### src/rtl/regfile_write_queue_pkg.sv
// regfile_write_queue_pkg: register-file constants shared by the register file and its write queue
package regfile_write_queue_pkg;
    localparam int DATA_W   = 32;
    localparam int ADDR_W   = 5;
    localparam int NUM_REGS = 32;
    localparam logic [ADDR_W-1:0] REG_ZERO = '0;
    typedef enum logic [1:0] {Q_EMPTY, Q_PARTIAL, Q_NEARFULL} q_state_e;
    // NEARFULL means fewer than two free slots, so a dual write could not fit
    function automatic q_state_e q_state(input int cnt, input int depth);
        return cnt == 0 ? Q_EMPTY : (depth - cnt < 2 ? Q_NEARFULL : Q_PARTIAL);
    endfunction
endpackage

### src/rtl/regfile_write_queue_fwd_match.sv
// wq_fwd_match: finds the youngest valid queue entry whose destination matches a read index
// Ports: addr_i/data_i/vld_i entry array, rd_ptr_i head index, rr_i read index,
//        hit_o match found (never for register 0), data_o youngest matching data or 0
module wq_fwd_match
    import regfile_write_queue_pkg::*;
#(
    parameter int DATA_W = 32,
    parameter int ADDR_W = 5,
    parameter int DEPTH  = 4,
    localparam int PW    = $clog2(DEPTH)
) (
    input  logic [ADDR_W-1:0] addr_i [DEPTH],
    input  logic [DATA_W-1:0] data_i [DEPTH],
    input  logic [DEPTH-1:0]  vld_i,
    input  logic [PW-1:0]     rd_ptr_i,
    input  logic [ADDR_W-1:0] rr_i,
    output logic              hit_o,
    output logic [DATA_W-1:0] data_o
);
    logic [PW-1:0] idx;
    // walk from head (oldest) toward tail so later matches override earlier ones
    always_comb begin
        hit_o  = 1'b0;
        data_o = '0;
        idx    = '0;
        for (int k = 0; k < DEPTH; k++) begin
            idx = rd_ptr_i + PW'(k);
            if (rr_i != '0 && vld_i[idx] && addr_i[idx] == rr_i) begin
                hit_o  = 1'b1;
                data_o = data_i[idx];
            end
        end
    end
endmodule

### src/rtl/regfile_write_queue.sv
// regfile_write_queue: buffers ALU/load result writes and drains one per cycle into the register file
// Ports: alu_*/mem_* write requests, in_ready room for two writes, rf_* register file write port,
//        fwd_rr*/fwd_hit*/fwd_data* read bypass of pending writes, count occupancy,
//        err_overflow sticky request-while-not-ready flag
module regfile_write_queue #(
    parameter int DATA_W = regfile_write_queue_pkg::DATA_W,
    parameter int ADDR_W = regfile_write_queue_pkg::ADDR_W,
    parameter int DEPTH  = 4,
    localparam int PW    = $clog2(DEPTH),
    localparam int CW    = $clog2(DEPTH + 1)
) (
    input  logic              clk,
    input  logic              rst_n,
    input  logic              alu_valid,
    input  logic [ADDR_W-1:0] alu_wr,
    input  logic [DATA_W-1:0] alu_wd,
    input  logic              mem_valid,
    input  logic [ADDR_W-1:0] mem_wr,
    input  logic [DATA_W-1:0] mem_wd,
    output logic              in_ready,
    output logic              rf_we,
    output logic [ADDR_W-1:0] rf_wr,
    output logic [DATA_W-1:0] rf_wd,
    input  logic [ADDR_W-1:0] fwd_rr1,
    input  logic [ADDR_W-1:0] fwd_rr2,
    output logic              fwd_hit1,
    output logic [DATA_W-1:0] fwd_data1,
    output logic              fwd_hit2,
    output logic [DATA_W-1:0] fwd_data2,
    output logic [CW-1:0]     count,
    output logic              err_overflow
);
    import regfile_write_queue_pkg::*;
    logic [ADDR_W-1:0] addr_q [DEPTH];
    logic [DATA_W-1:0] data_q [DEPTH];
    logic [DEPTH-1:0]  vld_q, vld_d;
    logic [PW-1:0]     wr_ptr_q, wr_ptr_d, rd_ptr_q, rd_ptr_d, slot_a;
    logic [CW-1:0]     count_q, count_d;
    logic              err_q, err_d;
    logic              push_m, push_a, pop;
    assign in_ready = q_state(int'(count_q), DEPTH) != Q_NEARFULL;
    assign push_m   = in_ready && mem_valid && mem_wr != '0;
    assign push_a   = in_ready && alu_valid && alu_wr != '0;
    assign pop      = count_q != '0;
    // the load is the older instruction, so it takes the first free slot
    assign slot_a   = wr_ptr_q + PW'(push_m);
    assign wr_ptr_d = slot_a + PW'(push_a);
    assign rd_ptr_d = rd_ptr_q + PW'(pop);
    assign count_d  = count_q + CW'(push_m) + CW'(push_a) - CW'(pop);
    assign err_d    = err_q || (!in_ready && (mem_valid || alu_valid));
    // pushes never target the head slot while it is popped, so set-after-clear is safe
    always_comb begin
        vld_d = vld_q;
        if (pop) vld_d[rd_ptr_q] = 1'b0;
        if (push_m) vld_d[wr_ptr_q] = 1'b1;
        if (push_a) vld_d[slot_a] = 1'b1;
    end
    always_ff @(posedge clk or negedge rst_n) begin
        if (!rst_n) begin
            wr_ptr_q <= '0;
            rd_ptr_q <= '0;
            count_q  <= '0;
            vld_q    <= '0;
            err_q    <= 1'b0;
        end else begin
            wr_ptr_q <= wr_ptr_d;
            rd_ptr_q <= rd_ptr_d;
            count_q  <= count_d;
            vld_q    <= vld_d;
            err_q    <= err_d;
        end
    end
    always_ff @(posedge clk) begin
        if (push_m) begin
            addr_q[wr_ptr_q] <= mem_wr;
            data_q[wr_ptr_q] <= mem_wd;
        end
        if (push_a) begin
            addr_q[slot_a] <= alu_wr;
            data_q[slot_a] <= alu_wd;
        end
    end
    assign rf_we        = pop;
    assign rf_wr        = pop ? addr_q[rd_ptr_q] : '0;
    assign rf_wd        = pop ? data_q[rd_ptr_q] : '0;
    assign count        = count_q;
    assign err_overflow = err_q;
    wq_fwd_match #(.DATA_W(DATA_W), .ADDR_W(ADDR_W), .DEPTH(DEPTH)) u_fwd1 (
        .addr_i(addr_q), .data_i(data_q), .vld_i(vld_q), .rd_ptr_i(rd_ptr_q),
        .rr_i(fwd_rr1), .hit_o(fwd_hit1), .data_o(fwd_data1)
    );
    wq_fwd_match #(.DATA_W(DATA_W), .ADDR_W(ADDR_W), .DEPTH(DEPTH)) u_fwd2 (
        .addr_i(addr_q), .data_i(data_q), .vld_i(vld_q), .rd_ptr_i(rd_ptr_q),
        .rr_i(fwd_rr2), .hit_o(fwd_hit2), .data_o(fwd_data2)
    );
endmodule

### config.mk
export PLATFORM = ihp-sg13g2
export DESIGN_NAME = regfile_write_queue
export DESIGN_NICKNAME = d
export VERILOG_FILES = /design/src/rtl/regfile_write_queue_pkg.sv /design/src/rtl/regfile_write_queue_fwd_match.sv /design/src/rtl/regfile_write_queue.sv
export SDC_FILE = /design/constraint.sdc
export NUM_CORES = 1
export LEC_CHECK = 0
export ABC_AREA = 1
export BUFFER_PORTS_ARGS = -buffer_cell sg13g2_buf_4
export CAP_MARGIN = 40
export CELL_PAD_IN_SITES_DETAIL_PLACEMENT = 1
export CELL_PAD_IN_SITES_GLOBAL_PLACEMENT = 1
export CORE_MARGIN = 18
export CORE_UTILIZATION = 35
export DETAILED_ROUTE_END_ITERATION = 10
export GPL_TIMING_DRIVEN = 0
export PLACE_DENSITY_LB_ADDON = 0.1
export SYNTH_ARGS = -nofsm -noshare
export SYNTH_HDL_FRONTEND = slang
export SYNTH_HIERARCHICAL = 1
export SYNTH_SLANG_ARGS = --single-unit
### constraint.sdc
create_clock -name clk -period 1.6 [get_ports clk]
set_input_delay 0.16 -clock clk [delete_from_list [all_inputs] [get_ports clk]]
set_output_delay 0.16 -clock clk [all_outputs]
set_load 0.03 [all_outputs]
== Word level (Yosys, flattened, before mapping) ==
Index checks and enable logic that the tools add are counted.

* Memory bits (read-only): 0
* Bits of input ports: 88
* Register bits: 160
* Memories kept: 0
* Output and inout bits: 109
* Word-level logic and storage cells: 172
* Bits in latches: 0
* RAM bits: 0

* Reductions and logical operators: 35
* $lt $le $gt $ge: 18
* Multiply operators: 0
* Div/mod/pow operators: 0
* Equality and inequality tests: 9
* Bitwise gates (word level): 10
* Add/subtract/negate cells: 10
* Mux-type cells: 77
* Shift-type cells: 0

{| class="wikitable"
|+ Operator list
! kind !! count
|-
| two-way mux 32 bit || 19
|-
| binary-select mux 32 bit (select 2 bit) || 4
|-
| bitwise mux 128 bit || 2
|-
| two-way mux 128 bit || 2
|-
| demux 32 bit (select 2 bit) || 2
|-
| two-way mux 5 bit || 11
|-
| binary-select mux 5 bit (select 2 bit) || 4
|-
| bitwise mux 20 bit || 2
|-
| == test 5 bit || 8
|-
| two-way mux 20 bit || 2
|-
| logical AND 1 bit || 26
|-
| demux 5 bit (select 2 bit) || 2
|-
| nonzero test 5 bit || 4
|-
| greater-or-equal comparator 3 bit (second input constant) || 6
|-
| less-than comparator 2 x 3 -> 1 bit (second input constant) || 6
|-
| inverter 2 -> 3 bit || 6
|-
| two-way mux 1 bit || 15
|-
| two-way mux 4 bit || 3
|-
| binary-select mux 1 bit (select 2 bit) || 4
|-
| bitwise OR 4 bit || 2
|-
| adder 2 x 1 -> 2 bit || 3
|-
| adder 3 x 1 -> 3 bit || 2
|-
| demux 1 bit (select 2 bit) || 3
|-
| greater-or-equal comparator 2 x 1 -> 1 bit (second input constant) || 3
|-
| 14 further kinds || 18
|}

== Depth between registers and ports, before layout ==
Gate-level depths: netlist of the first run.

* Word-level depth: 15
* Mapped depth: 17

== Modules after synthesis ==
Netlist of the first run, hierarchy kept.

{| class="wikitable"
|+ By module, submodules not included
! module !! instances !! area an instance (µm²) !! sequential area each (µm²) !! cells an instance
|-
| wq_fwd_match || 2 || 9405.8 || 0.0 || 1066
|-
| regfile_write_queue || 1 || 16005.7 || 7838.2 || 1112
|}

== Least setup slack after synthesis of the first run ==
Ideal clock, no wire load.

* Path type: register to output
* Start: register rd_ptr_q[0]
* End: output fwd_data1[22]
* Path slack: -0.040 ns
* Path buffers: 4
* Arrival time: 1.480 ns
* Stages on the path, launching flop included: 14
* Data required time: 1.440 ns
* Cells stage by stage: dfrbpq_1 -> buf_8 -> xor2_1 -> buf_8 -> nand2_2 -> nand2_1 -> xnor2_1 -> nand2_2 -> or2_1 -> buf_4 -> buf_8 -> nand2_1 -> nand2_1 -> a21oi_1

* Longest elaborated chain between the ends: 10
* Elaborated cells between the ends (all ways): 55
* Classes of those cells: add/sub: 3; eq/ne: 4; mux: 36; bitwise: 4; reduce/logical: 8

{| class="wikitable"
|+ Ends and longest elaborated chain
! item !! RTL line !! text
|-
| start, declared || regfile_write_queue.sv:37 || <nowiki>logic [PW-1:0] wr_ptr_q, wr_ptr_d, rd_ptr_q, rd_ptr_d, slot_a;</nowiki>
|-
| start signal, assigned || regfile_write_queue.sv:67 || <nowiki>rd_ptr_q <= rd_ptr_d;</nowiki>
|-
| adder 2 x 1 -> 2 bit / inverter 2 -> 3 bit (equally long branches) || regfile_write_queue_fwd_match.sv:27, regfile_write_queue_fwd_match.sv:28, regfile_write_queue_fwd_match.sv:30 ||
|-
| inverter 2 -> 3 bit (not written as such) / binary-select mux 5 bit (select 2 bit) (equally long branches) || regfile_write_queue_fwd_match.sv:28, regfile_write_queue_fwd_match.sv:30 ||
|-
| binary-select mux 5 bit (select 2 bit) / two-way mux 5 bit (equally long branches) || regfile_write_queue_fwd_match.sv:28 || <nowiki>if (rr_i != '0 && vld_i[idx] && addr_i[idx] == rr_i) begin</nowiki>
|-
| two-way mux 5 bit (not written as such) || regfile_write_queue_fwd_match.sv:28 ||
|-
| two-way mux 5 bit (not written as such) / == test 5 bit (equally long branches) || regfile_write_queue_fwd_match.sv:28 ||
|-
| == test 5 bit / logical AND 1 bit (equally long branches) || regfile_write_queue_fwd_match.sv:28 ||
|-
| logical AND 1 bit / two-way mux 32 bit (equally long branches) || regfile_write_queue_fwd_match.sv:28 ||
|-
| two-way mux 32 bit (2 in a row) || regfile_write_queue_fwd_match.sv:28 ||
|-
| two-way mux 32 bit (*) || regfile_write_queue_fwd_match.sv:28 ||
|-
| end, declared || regfile_write_queue.sv:27 || <nowiki>output logic [DATA_W-1:0] fwd_data1,</nowiki>
|}

Every way passes the cells marked *; elsewhere a longest branch is shown, timed or not. The select of a mux whose other input is x is not followed.

== Final worst setup path of the first run ==
* Start: register rd_ptr_q[1]
* End: output fwd_data1[28]

The elaborated chain is that of the path after synthesis.

==> results.py, run 1 <==
metrics = {
    "synthesis": {
        "synth_comb_area_leader": "simple AND/OR/NAND/NOR gates",
        "post_synth_num_cell_types": 28,
        "muxShareOfSynthArea": 0.0334,
        "ys_ff_latch": 160,
        "synth_compound_area_frac": 0.220,
        "ys_seq_area_frac": 0.225,
        "synthSimpleGateAreaFrac": 0.400,
        "synthCells": 3244,
        "synth-xor-area-share": 0.0113,
        "syn_area_sq_um": 34800,
        "postSynthAreaPerCell_sq_um": 10.7,
        "yosys_warnings": 5,
    },
    "sta": {
        "fin_setup_tns_ns": -56.36,
        "fin_crit_sh": 1.56,
        "hold_viol_final": 0,
        "finalSetupViolCount": 176,
        "max_freq_mhz": 402,
        "rsz0062_at_grt": "yes",
        "slew-limit-headroom": 0.849,
        "setup_slack_ns": -0.890,
        "finalCriticalPeriod_ns": 2.49,
        "slew_viol_final": 0,
        "timing.hold.ws_ns": 0.0827,
        "skew_ns": 0.0483,
        "drv_fanout": 1,
        "worstMarginPinSlew_ns": 0.378,
    },
    "route": {
        "first_iter_violations": 2627,
        "first_pass_iters": 6,
        "detail-route-antenna-nets": 0,
        "routed_wl_um": 180000,
        "wl_per_cell_um": 44.0,
        "wl_metal4_um": 21900,
        "vias": 28300,
        "drc": 0,
        "viasPerCell": 6.93,
        "routed-wl-metal3_um": 81000,
        "metal2_length_um": 75400,
    },
    "finish": {
        "fin_util": 0.542,
        "final_cell_area_sq_um": 53500,
        "areaGrowthSynthToFinish_pct": 53.7,
        "diodes": 0,
        "instances_no_fill": 4088,
        "fillers": 7062,
        "nNetsFinal": 4178,
        "layout_common_cells": "578 x nand2_1, 465 x o21ai_1, 308 x nand3_1",
        "drive_gt1_frac": 0.288,
        "final_common_cell": "nand2_1",
    },
    "placement": {
        "numPortBuffers": 192,
        "place_congestion": 0.526,
        "hpwl_um": 139000,
        "place_area_sq_um": 40900,
        "dpl.cell_count": 3847,
        "pre_cts_ws_ns": -1.75,
    },
    "power": {
        "vdd_ir_drop_max_mv": 30.5,
        "p_comb_frac": 0.735,
        "seq_power_share": 0.168,
        "p_total_mw": 64.4,
        "p_sw_frac": 0.484,
        "power_density_nw_per_um2": 1200,
        "leakage_nw": 2930,
        "clock_power_share": 0.097,
        "p_int_mw": 33.3,
        "p_sw_mw": 31.1,
    },
    "clock_network": {
        "clockRootBuffer": "buf_16",
        "clkTransAtPathRegs_ns": 0.02,
        "clock-sinks": 160,
        "ctsHtreeMaxLevel": 5,
        "clock_path_buffers": 3,
        "cts_buffers": 49,
        "cts_tree": "done",
        "clk_latency_ns": 0.36,
    },
    "critical_path": {
        "arrival_ns": 2.33,
        "worst-path-max-fanout": 8,
        "required_ns": 1.44,
        "worst_setup_path_end_kind": "output port",
        "r2r_setup_slack_ns": -0.08,
        "reg2reg_to": "data_q[77]",
        "rr_worst_depth": 15,
        "critPathKind": "flop to output port",
        "startpoint_type": "flop",
        "reg2reg_from": "count[1]",
    },
    "die": {
        "core_sq_um": 98800,
        "io_pins": 197,
        "die_x_um": 351,
        "nWellTaps": 0,
        "initial_core_util": 0.352,
        "die_area_sq_um": 123000,
        "die_y_um": 351,
        "rows": 83,
    },
    "hold_path": {
        "hold-path-cell-count": 3,
        "hp-class": "primary input to flop",
        "min_from": "alu_wd[25]",
        "worstHoldEndpoint": "data_q[57]",
    },
    "grt": {
        "grt_overflow": 0,
        "grt_pass1_vias": 26400,
        "grt_pass1_wl_um": 236000,
        "antenna_found_initial": 0,
        "grt_use_total": 0.177,
        "grt_max_degree": 17,
    },
    "job": {
        "cap_viol_max_count": 0,
    },
    "outcome": {
        "violations": "max-fanout violations, negative setup slack",
        "run_status": "complete, but fails checks",
    },
}
-- layout make-up --
class / instances / area [sq um] / share of cell area
flip-flops and latches: 160 / 7850 / 0.147
repair buffers: 655 / 11800 / 0.220
inverters: 146 / 896 / 0.0167
plain buffers: 275 / 4700 / 0.0878
tie cells: 148 / 1070 / 0.0201
multi-input cells: 2655 / 25000 / 0.467
clock buffers: 49 / 2220 / 0.0415
-- metal layers --
metal | part of all wire | GRT usage | vias to the layer above
Metal1 | - | - | 12500
Metal2 | 0.42 | 0.374 | 13600
Metal3 | 0.45 | 0.301 | 2176
Metal4 | 0.12 | 0.0379 | 126
Metal5 | 0.0078 | 0.00330 | -
-- power by group through the flow --
| stage | clock, mW | combinational [mW] | sequential (mW) |
|---|---|---|---|
| after detailed placement | 0 | 33.7 | 10.7 |
| final | 6.24 | 47.3 | 10.8 |
| after global routing | 6.48 | 49.5 | 11.0 |
| after CTS | 6.22 | 40.5 | 10.7 |
| after global placement | 0 | 30.3 | 10.6 |
| after floorplan | 0 | 20.1 | 9.37 |
-- cells in the mapped netlist --
| cell type | n | area share |
|---|---|---|
| nand2_1 | 737 | 0.15 |
| o21ai_1 | 465 | 0.12 |
| nand3_1 | 308 | 0.080 |
| a21oi_1 | 290 | 0.076 |
| nor2_1 | 282 | 0.059 |
| nand2b_1 | 202 | 0.053 |
| dfrbpq_1 | 160 | 0.23 |
| buf_1 | 140 | 0.029 |
| inv_1 | 136 | 0.021 |
| nor2b_1 | 106 | 0.028 |
| a22oi_1 | 74 | 0.023 |
| buf_2 | 74 | 0.019 |
| nor3_1 | 70 | 0.018 |
| mux2_1 | 64 | 0.033 |
| buf_8 | 35 | 0.024 |
| buf_4 | 33 | 0.014 |
| xnor2_1 | 25 | 0.010 |
| nand2_2 | 11 | 0.0034 |
| nor2_2 | 7 | 0.0022 |
| and2_1 | 6 | 0.0016 |
| inv_2 | 6 | 0.0013 |
| inv_4 | 4 | 0.0013 |
| nor3_2 | 2 | 0.00094 |
| or2_1 | 2 | 0.00052 |
| xor2_1 | 2 | 0.00083 |
| a21oi_2 | 1 | 0.00042 |
| nor2b_2 | 1 | 0.00036 |
| tiehi | 1 | 0.00021 |
-- how the worst max path moves through the flow --
stage	startpoint	end	cells past startpoint
after detailed placement	rd_ptr_q[0]	fwd_data1[11]	19
after global placement	rd_ptr_q[0]	fwd_data1[12]	15
final	rd_ptr_q[1]	fwd_data1[28]	13
after global routing	rd_ptr_q[0]	fwd_data1[21]	20
after CTS	rd_ptr_q[0]	fwd_data1[13]	17
after floorplan	rd_ptr_q[0]	fwd_data1[22]	13
-- registers in the layout (all words and copies together), names as in the netlist --
signal,flops
wr_ptr_q,2
vld_q,4
addr_q,20
rd_ptr_q,2
err_overflow,1
count,3
data_q,128
-- kinds of logic (layout without fill, tap and decap cells) --
kind of cell | count (synthesis) | after routing
simple gates | 1734 | 1734
compound gates | 830 | 830
buf+inv | 428 | 1125
flops | 160 | 160
mux | 64 | 64
xor+xnor | 27 | 27
other cells | 1 | 148
-- critical path, cell delays in order (launching register included) --
cell	delay, ns
dfrbpq_2	0.23
buf_8	0.11
buf_2	0.10
buf_2	0.13
buf_4	0.17
buf_2	0.14
buf_4	0.16
buf_1	0.20
buf_4	0.21
nand2_1	0.11
o21ai_1	0.08
a21oi_2	0.10
a21oi_2	0.15
buf_8	0.12
-- what timing repair did --
item | CTS | global route
setup buffers | 63 | 84
gates resized for setup | 816 | 526
pin swaps | 141 | 169
hold endpoints to repair | 19 | 106
hold buffers | 7 | 48
endpoints found under the setup margin | 253 | 224
(Power assumes the default switching activity.)
==> run 2, diff against run 1 <==
GPL_TIMING_DRIVEN = default   (was 0)
PLACE_DENSITY = 0.77   (was default)
PLACE_DENSITY_LB_ADDON = default   (was 0.1)
==> results.py, run 2 (synthesis gave the netlist of run 1 again) <==
metrics = {
    "route": {
        "vias": 25700,
        "top_layer_used": "Metal5",
        "first_iter_violations": 1627,
        "drc": 0,
        "first_pass_iters": 5,
        "metal2_length_um": 62800,
        "routed_wl_um": 129000,
        "routed-wl-metal3_um": 59300,
        "wl_metal4_um": 7200,
        "viasPerCell": 6.12,
        "detail-route-antenna-nets": 0,
        "wl_per_cell_um": 30.9,
    },
    "grt": {
        "grt_max_degree": 17,
        "grt_pass1_vias": 25200,
        "grt_use_total": 0.127,
        "antenna_found_initial": 0,
        "grt_overflow": 0,
        "grt_pass1_wl_um": 183000,
    },
    "die": {
        "rows": 83,
        "core_sq_um": 98800,
        "die_area_sq_um": 123000,
        "die_x_um": 351,
        "initial_core_util": 0.352,
        "die_y_um": 351,
        "io_pins": 197,
        "nWellTaps": 0,
    },
    "finish": {
        "largest_reg_flops": 128,
        "seq_area_sq_um": 7840,
        "reg.largest.list": "data_q: 128 flops, addr_q: 20 flops, vld_q: 4 flops",
        "diodes": 0,
        "layout_common_cells": "633 x nand2_1, 515 x buf_1, 465 x o21ai_1",
        "fillers": 7528,
        "drive_gt1_frac": 0.217,
        "nNetsFinal": 4282,
        "final_common_cell": "nand2_1",
        "multi_input_area_sq_um": 24600,
        "areaGrowthSynthToFinish_pct": 44.7,
        "top_register": "data_q",
        "final_cell_area_sq_um": 50400,
    },
    "placement": {
        "place_area_sq_um": 44300,
        "hpwl_um": 98500,
        "place_congestion": 0.515,
        "numPortBuffers": 196,
        "pre_cts_ws_ns": -0.412,
    },
    "sta": {
        "slew-limit-headroom": 0.877,
        "worstMarginPinSlew_ns": 0.308,
        "slew_viol_final": 0,
        "fin_setup_tns_ns": -42.14,
        "hold_viol_final": 0,
        "fin_crit_sh": 1.43,
        "finalSetupViolCount": 100,
        "max_freq_mhz": 438,
        "skew_ns": 0.00566,
        "setup_slack_ns": -0.684,
        "rsz0062_at_grt": "yes",
        "drv_fanout": 1,
        "finalCriticalPeriod_ns": 2.28,
    },
    "hold_path": {
        "min_from": "alu_wd[12]",
        "hp-class": "primary input to flop",
        "hold-path-cell-count": 3,
        "worstHoldEndpoint": "data_q[76]",
    },
    "critical_path": {
        "arrival_ns": 2.12,
        "r2r_setup_slack_ns": 0.06,
        "worst-path-max-fanout": 8,
        "required_ns": 1.44,
        "rr_worst_depth": 12,
        "reg2reg_to": "data_q[61]",
        "critPathKind": "flop to output port",
        "reg2reg_from": "count[1]",
        "worst_setup_path_end_kind": "output port",
        "startpoint_type": "flop",
    },
    "clock_network": {
        "ctsHtreeMaxLevel": 5,
        "cts_buffers": 49,
        "clk_latency_ns": 0.31,
        "clock_path_buffers": 3,
        "cts_tree": "done",
        "clkTransAtPathRegs_ns": 0.02,
        "clockRootBuffer": "buf_16",
        "clock-sinks": 160,
    },
    "job": {
        "cap_viol_max_count": 0,
    },
    "outcome": {
        "violations": "max-fanout violations, negative setup slack",
        "run_status": "complete, but fails checks",
    },
}
run 2: changes by cell type in the layout (fill, tap and decap cells not counted), moves of 43 or more:
| cell | before | now |
|---|---|---|
| buf_4 | 195 | 138 |
| dlygate4sd3_1 | 55 | 1 |
| buf_1 | 200 | 515 |
| nand2_2 | 170 | 115 |
| buf_16 | 128 | 85 |
| nand2_1 | 578 | 633 |
| buf_8 | 280 | 228 |
run 2: worst max-delay path: stages, from the launching register on:
cell	delay, ns
dfrbpq_2	0.20
buf_8	0.10
buf_16	0.08
buf_2	0.08
nand2_2	0.04
buf_1	0.08
nand3_1	0.12
buf_1	0.10
nand3_1	0.05
nand3_1	0.12
nor2_2	0.11
buf_8	0.13
buf_16	0.09
nand3_1	0.13
nand2_2	0.07
nand2_2	0.06
a21oi_2	0.13
buf_8	0.12
run 2: layer usage:
metal | vias to the layer above | track usage
Metal2 | 12000 | 0.292
Metal1 | 12600 | -
Metal3 | 1032 | 0.218
Metal4 | 18 | 0.00260
Metal5 | - | 0
run 2: through the flow:
stage | cells | util | hold WS (ns)
after global placement | 4102 | 0.448 | 0.279
after floorplan | 3391 | - | 0.257
final | 4192 | 0.510 | 0.0710
after global routing | 4192 | 0.510 | 0.00874
after detailed placement | 4102 | 0.448 | 0.283
after CTS | 4165 | 0.489 | 0.00699
run 2: layout make-up:
type                            instances  share of cell area
Clock buffer                           49              0.0441
Inverter                              146              0.0173
Multi-Input combinational cell       2655               0.487
Sequential cell                       160               0.156
Tie cell                              148              0.0213
Timing Repair Buffer                 1034               0.274
run 2: what timing repair did:
| item | in CTS | in global routing |
|---|---|---|
| hold buffers | 1 | 0 |
| endpoints found under the hold margin | 4 | 0 |
| pin swaps | 67 | 83 |
| setup endpoints to repair | 103 | 224 |
| setup buffers | 14 | 28 |
| resized for setup | 279 | 275 |
run 2: how the worst max path moves through the flow:
stage	start	to	slack [ns]	cells past startpoint
floorplan	rd_ptr_q[0]	fwd_data1[22]	0.03	13
global placement	rd_ptr_q[0]	fwd_data1[7]	-0.36	16
detailed placement	rd_ptr_q[0]	fwd_data1[8]	-0.41	18
CTS	rd_ptr_q[0]	fwd_data1[30]	-0.62	15
global route	rd_ptr_q[0]	fwd_data2[6]	-0.90	17
finish	rd_ptr_q[0]	fwd_data2[6]	-0.68	17
Power of run 2 is not shown: default switching activity piles up to over one toggle a cycle in this logic, so the estimate is an artifact.
==> run 3, diff against run 2 <==
SKIP_LAST_GASP = 1   (was default)
==> results.py, run 3 (synthesis gave the netlist of run 1 again) <==
metrics = {
    "grt": {
        "grt_overflow": 0,
        "grt_max_degree": 17,
        "grt_use_total": 0.126,
        "antenna_found_initial": 0,
        "grt_pass1_wl_um": 182000,
        "grt_pass1_vias": 25200,
    },
    "sta": {
        "worstMarginPinSlew_ns": 0.301,
        "finalSetupViolCount": 96,
        "slew-limit-headroom": 0.880,
        "setup_slack_ns": -0.635,
        "drv_fanout": 1,
        "hold_viol_final": 0,
        "skew_ns": 0.00610,
        "fin_crit_sh": 1.40,
        "finalCriticalPeriod_ns": 2.24,
        "rsz0062_at_grt": "yes",
        "slew_viol_final": 0,
        "max_freq_mhz": 447,
        "timing.hold.ws_ns": 0.0663,
    },
    "critical_path": {
        "crit_buf_inv": 8,
        "critPathMaxStageDelay_ns": 0.20,
        "startpoint_type": "flop",
        "critPathKind": "flop to output port",
        "required_ns": 1.44,
        "path_cells": "buf_8 > xor2_1 > buf_8 > buf_16 > o21ai_1 > buf_1 > nand2_1 > nand3_1 > nor3_2 > buf_8 > buf_8 > buf_16 > a21oi_1 > a21oi_2 > buf_8",
        "cp_common_cell": "buf_8",
        "arrival_ns": 2.08,
        "path_delay_family": "buffers and inverters",
        "worst-path-max-fanout": 8,
        "worst_setup_path_end_kind": "output port",
        "reg2reg_to": "data_q[126]",
        "r2r_setup_slack_ns": 0.08,
        "cpMaxStageDelayCell": "dfrbpq_2",
        "rr_worst_depth": 12,
        "reg2reg_from": "count[2]",
    },
    "route": {
        "vias": 25100,
        "first_iter_violations": 1577,
        "drc": 0,
        "first_pass_iters": 5,
        "wl_per_cell_um": 29.9,
        "routed_wl_um": 125000,
        "viasPerCell": 5.99,
        "detail-route-antenna-nets": 0,
    },
    "die": {
        "core_sq_um": 98800,
        "io_pins": 197,
        "die_x_um": 351,
        "die_area_sq_um": 123000,
        "die_y_um": 351,
        "rows": 83,
        "nWellTaps": 0,
        "initial_core_util": 0.352,
    },
    "clock_network": {
        "clk_latency_ns": 0.31,
        "clockRootBuffer": "buf_16",
        "clock_path_buffers": 3,
        "clock-sinks": 160,
        "clkTransAtPathRegs_ns": 0.02,
        "ctsHtreeMaxLevel": 5,
        "cts_buffers": 49,
        "cts_tree": "done",
    },
    "job": {
        "cap_viol_max_count": 0,
    },
    "finish": {
        "final_cell_area_sq_um": 49600,
        "drive_gt1_frac": 0.202,
        "layout_common_cells": "664 x nand2_1, 519 x buf_1, 465 x o21ai_1",
        "diodes": 0,
        "reg.largest.list": "data_q: 128 flops, addr_q: 20 flops, vld_q: 4 flops",
        "nNetsFinal": 4272,
        "fillers": 7568,
        "largest_reg_flops": 128,
        "final_common_cell": "nand2_1",
        "areaGrowthSynthToFinish_pct": 42.3,
        "top_register": "data_q",
    },
    "placement": {
        "numPortBuffers": 196,
        "hpwl_um": 98500,
        "place_congestion": 0.515,
        "place_area_sq_um": 44300,
    },
    "hold_path": {
        "worstHoldEndpoint": "data_q[76]",
        "hp-class": "primary input to flop",
        "min_from": "alu_wd[12]",
        "hold-path-cell-count": 3,
    },
    "outcome": {
        "run_status": "complete, but fails checks",
        "violations": "max-fanout violations, negative setup slack",
    },
}
run 3: how the worst max path moves through the flow:
stage | start | depth (start not counted) | end | slack (ns)
finish | rd_ptr_q[0] | 15 | fwd_data1[5] | -0.64
global route | rd_ptr_q[0] | 14 | fwd_data1[5] | -0.78
CTS | rd_ptr_q[0] | 15 | fwd_data1[30] | -0.62
detailed placement | rd_ptr_q[0] | 18 | fwd_data1[8] | -0.41
global placement | rd_ptr_q[0] | 16 | fwd_data1[7] | -0.36
floorplan | rd_ptr_q[0] | 13 | fwd_data1[22] | 0.03
run 3: layer usage:
metal,vias up,track usage,wire length [um]
Metal5,-,0,40
Metal4,7,0.00277,5530
Metal3,804,0.218,58400
Metal2,11600,0.290,61100
Metal1,12600,-,-
run 3: metrics by stage:
stage	TNS [ns]	worst slack [ns]	utilization	std cells
global route	-53.71	-0.781	0.502	4182
floorplan	0	0.0309	-	3391
global placement	-20.06	-0.360	0.448	4102
detailed placement	-23.61	-0.412	0.448	4102
finish	-40.67	-0.635	0.502	4182
CTS	-46.66	-0.624	0.487	4165
run 3: cell type report:
type / instances / area, sq um / share of cell area
sequential: 160 / 7840 / 0.158
multi-input combinational: 2655 / 24400 / 0.492
tie: 148 / 1070 / 0.0217
inverter: 146 / 855 / 0.0172
timing repair buffer: 1024 / 13200 / 0.266
clock buffer: 49 / 2220 / 0.0449
run 3: what timing repair did:
action / CTS / global route
setup buffers: 14 / 18
setup endpoints to repair: 103 / 224
endpoints found under the hold margin: 4 / 0
pin swaps: 66 / 58
resized for setup: 257 / 201
hold buffers: 1 / 0
run 3: worst min-delay path, stage by stage:
cell and delay [ns]:
buf_4 0.07, a21oi_1 0.07, nand2_1 0.04
Power of run 3 is left out for the same reason.
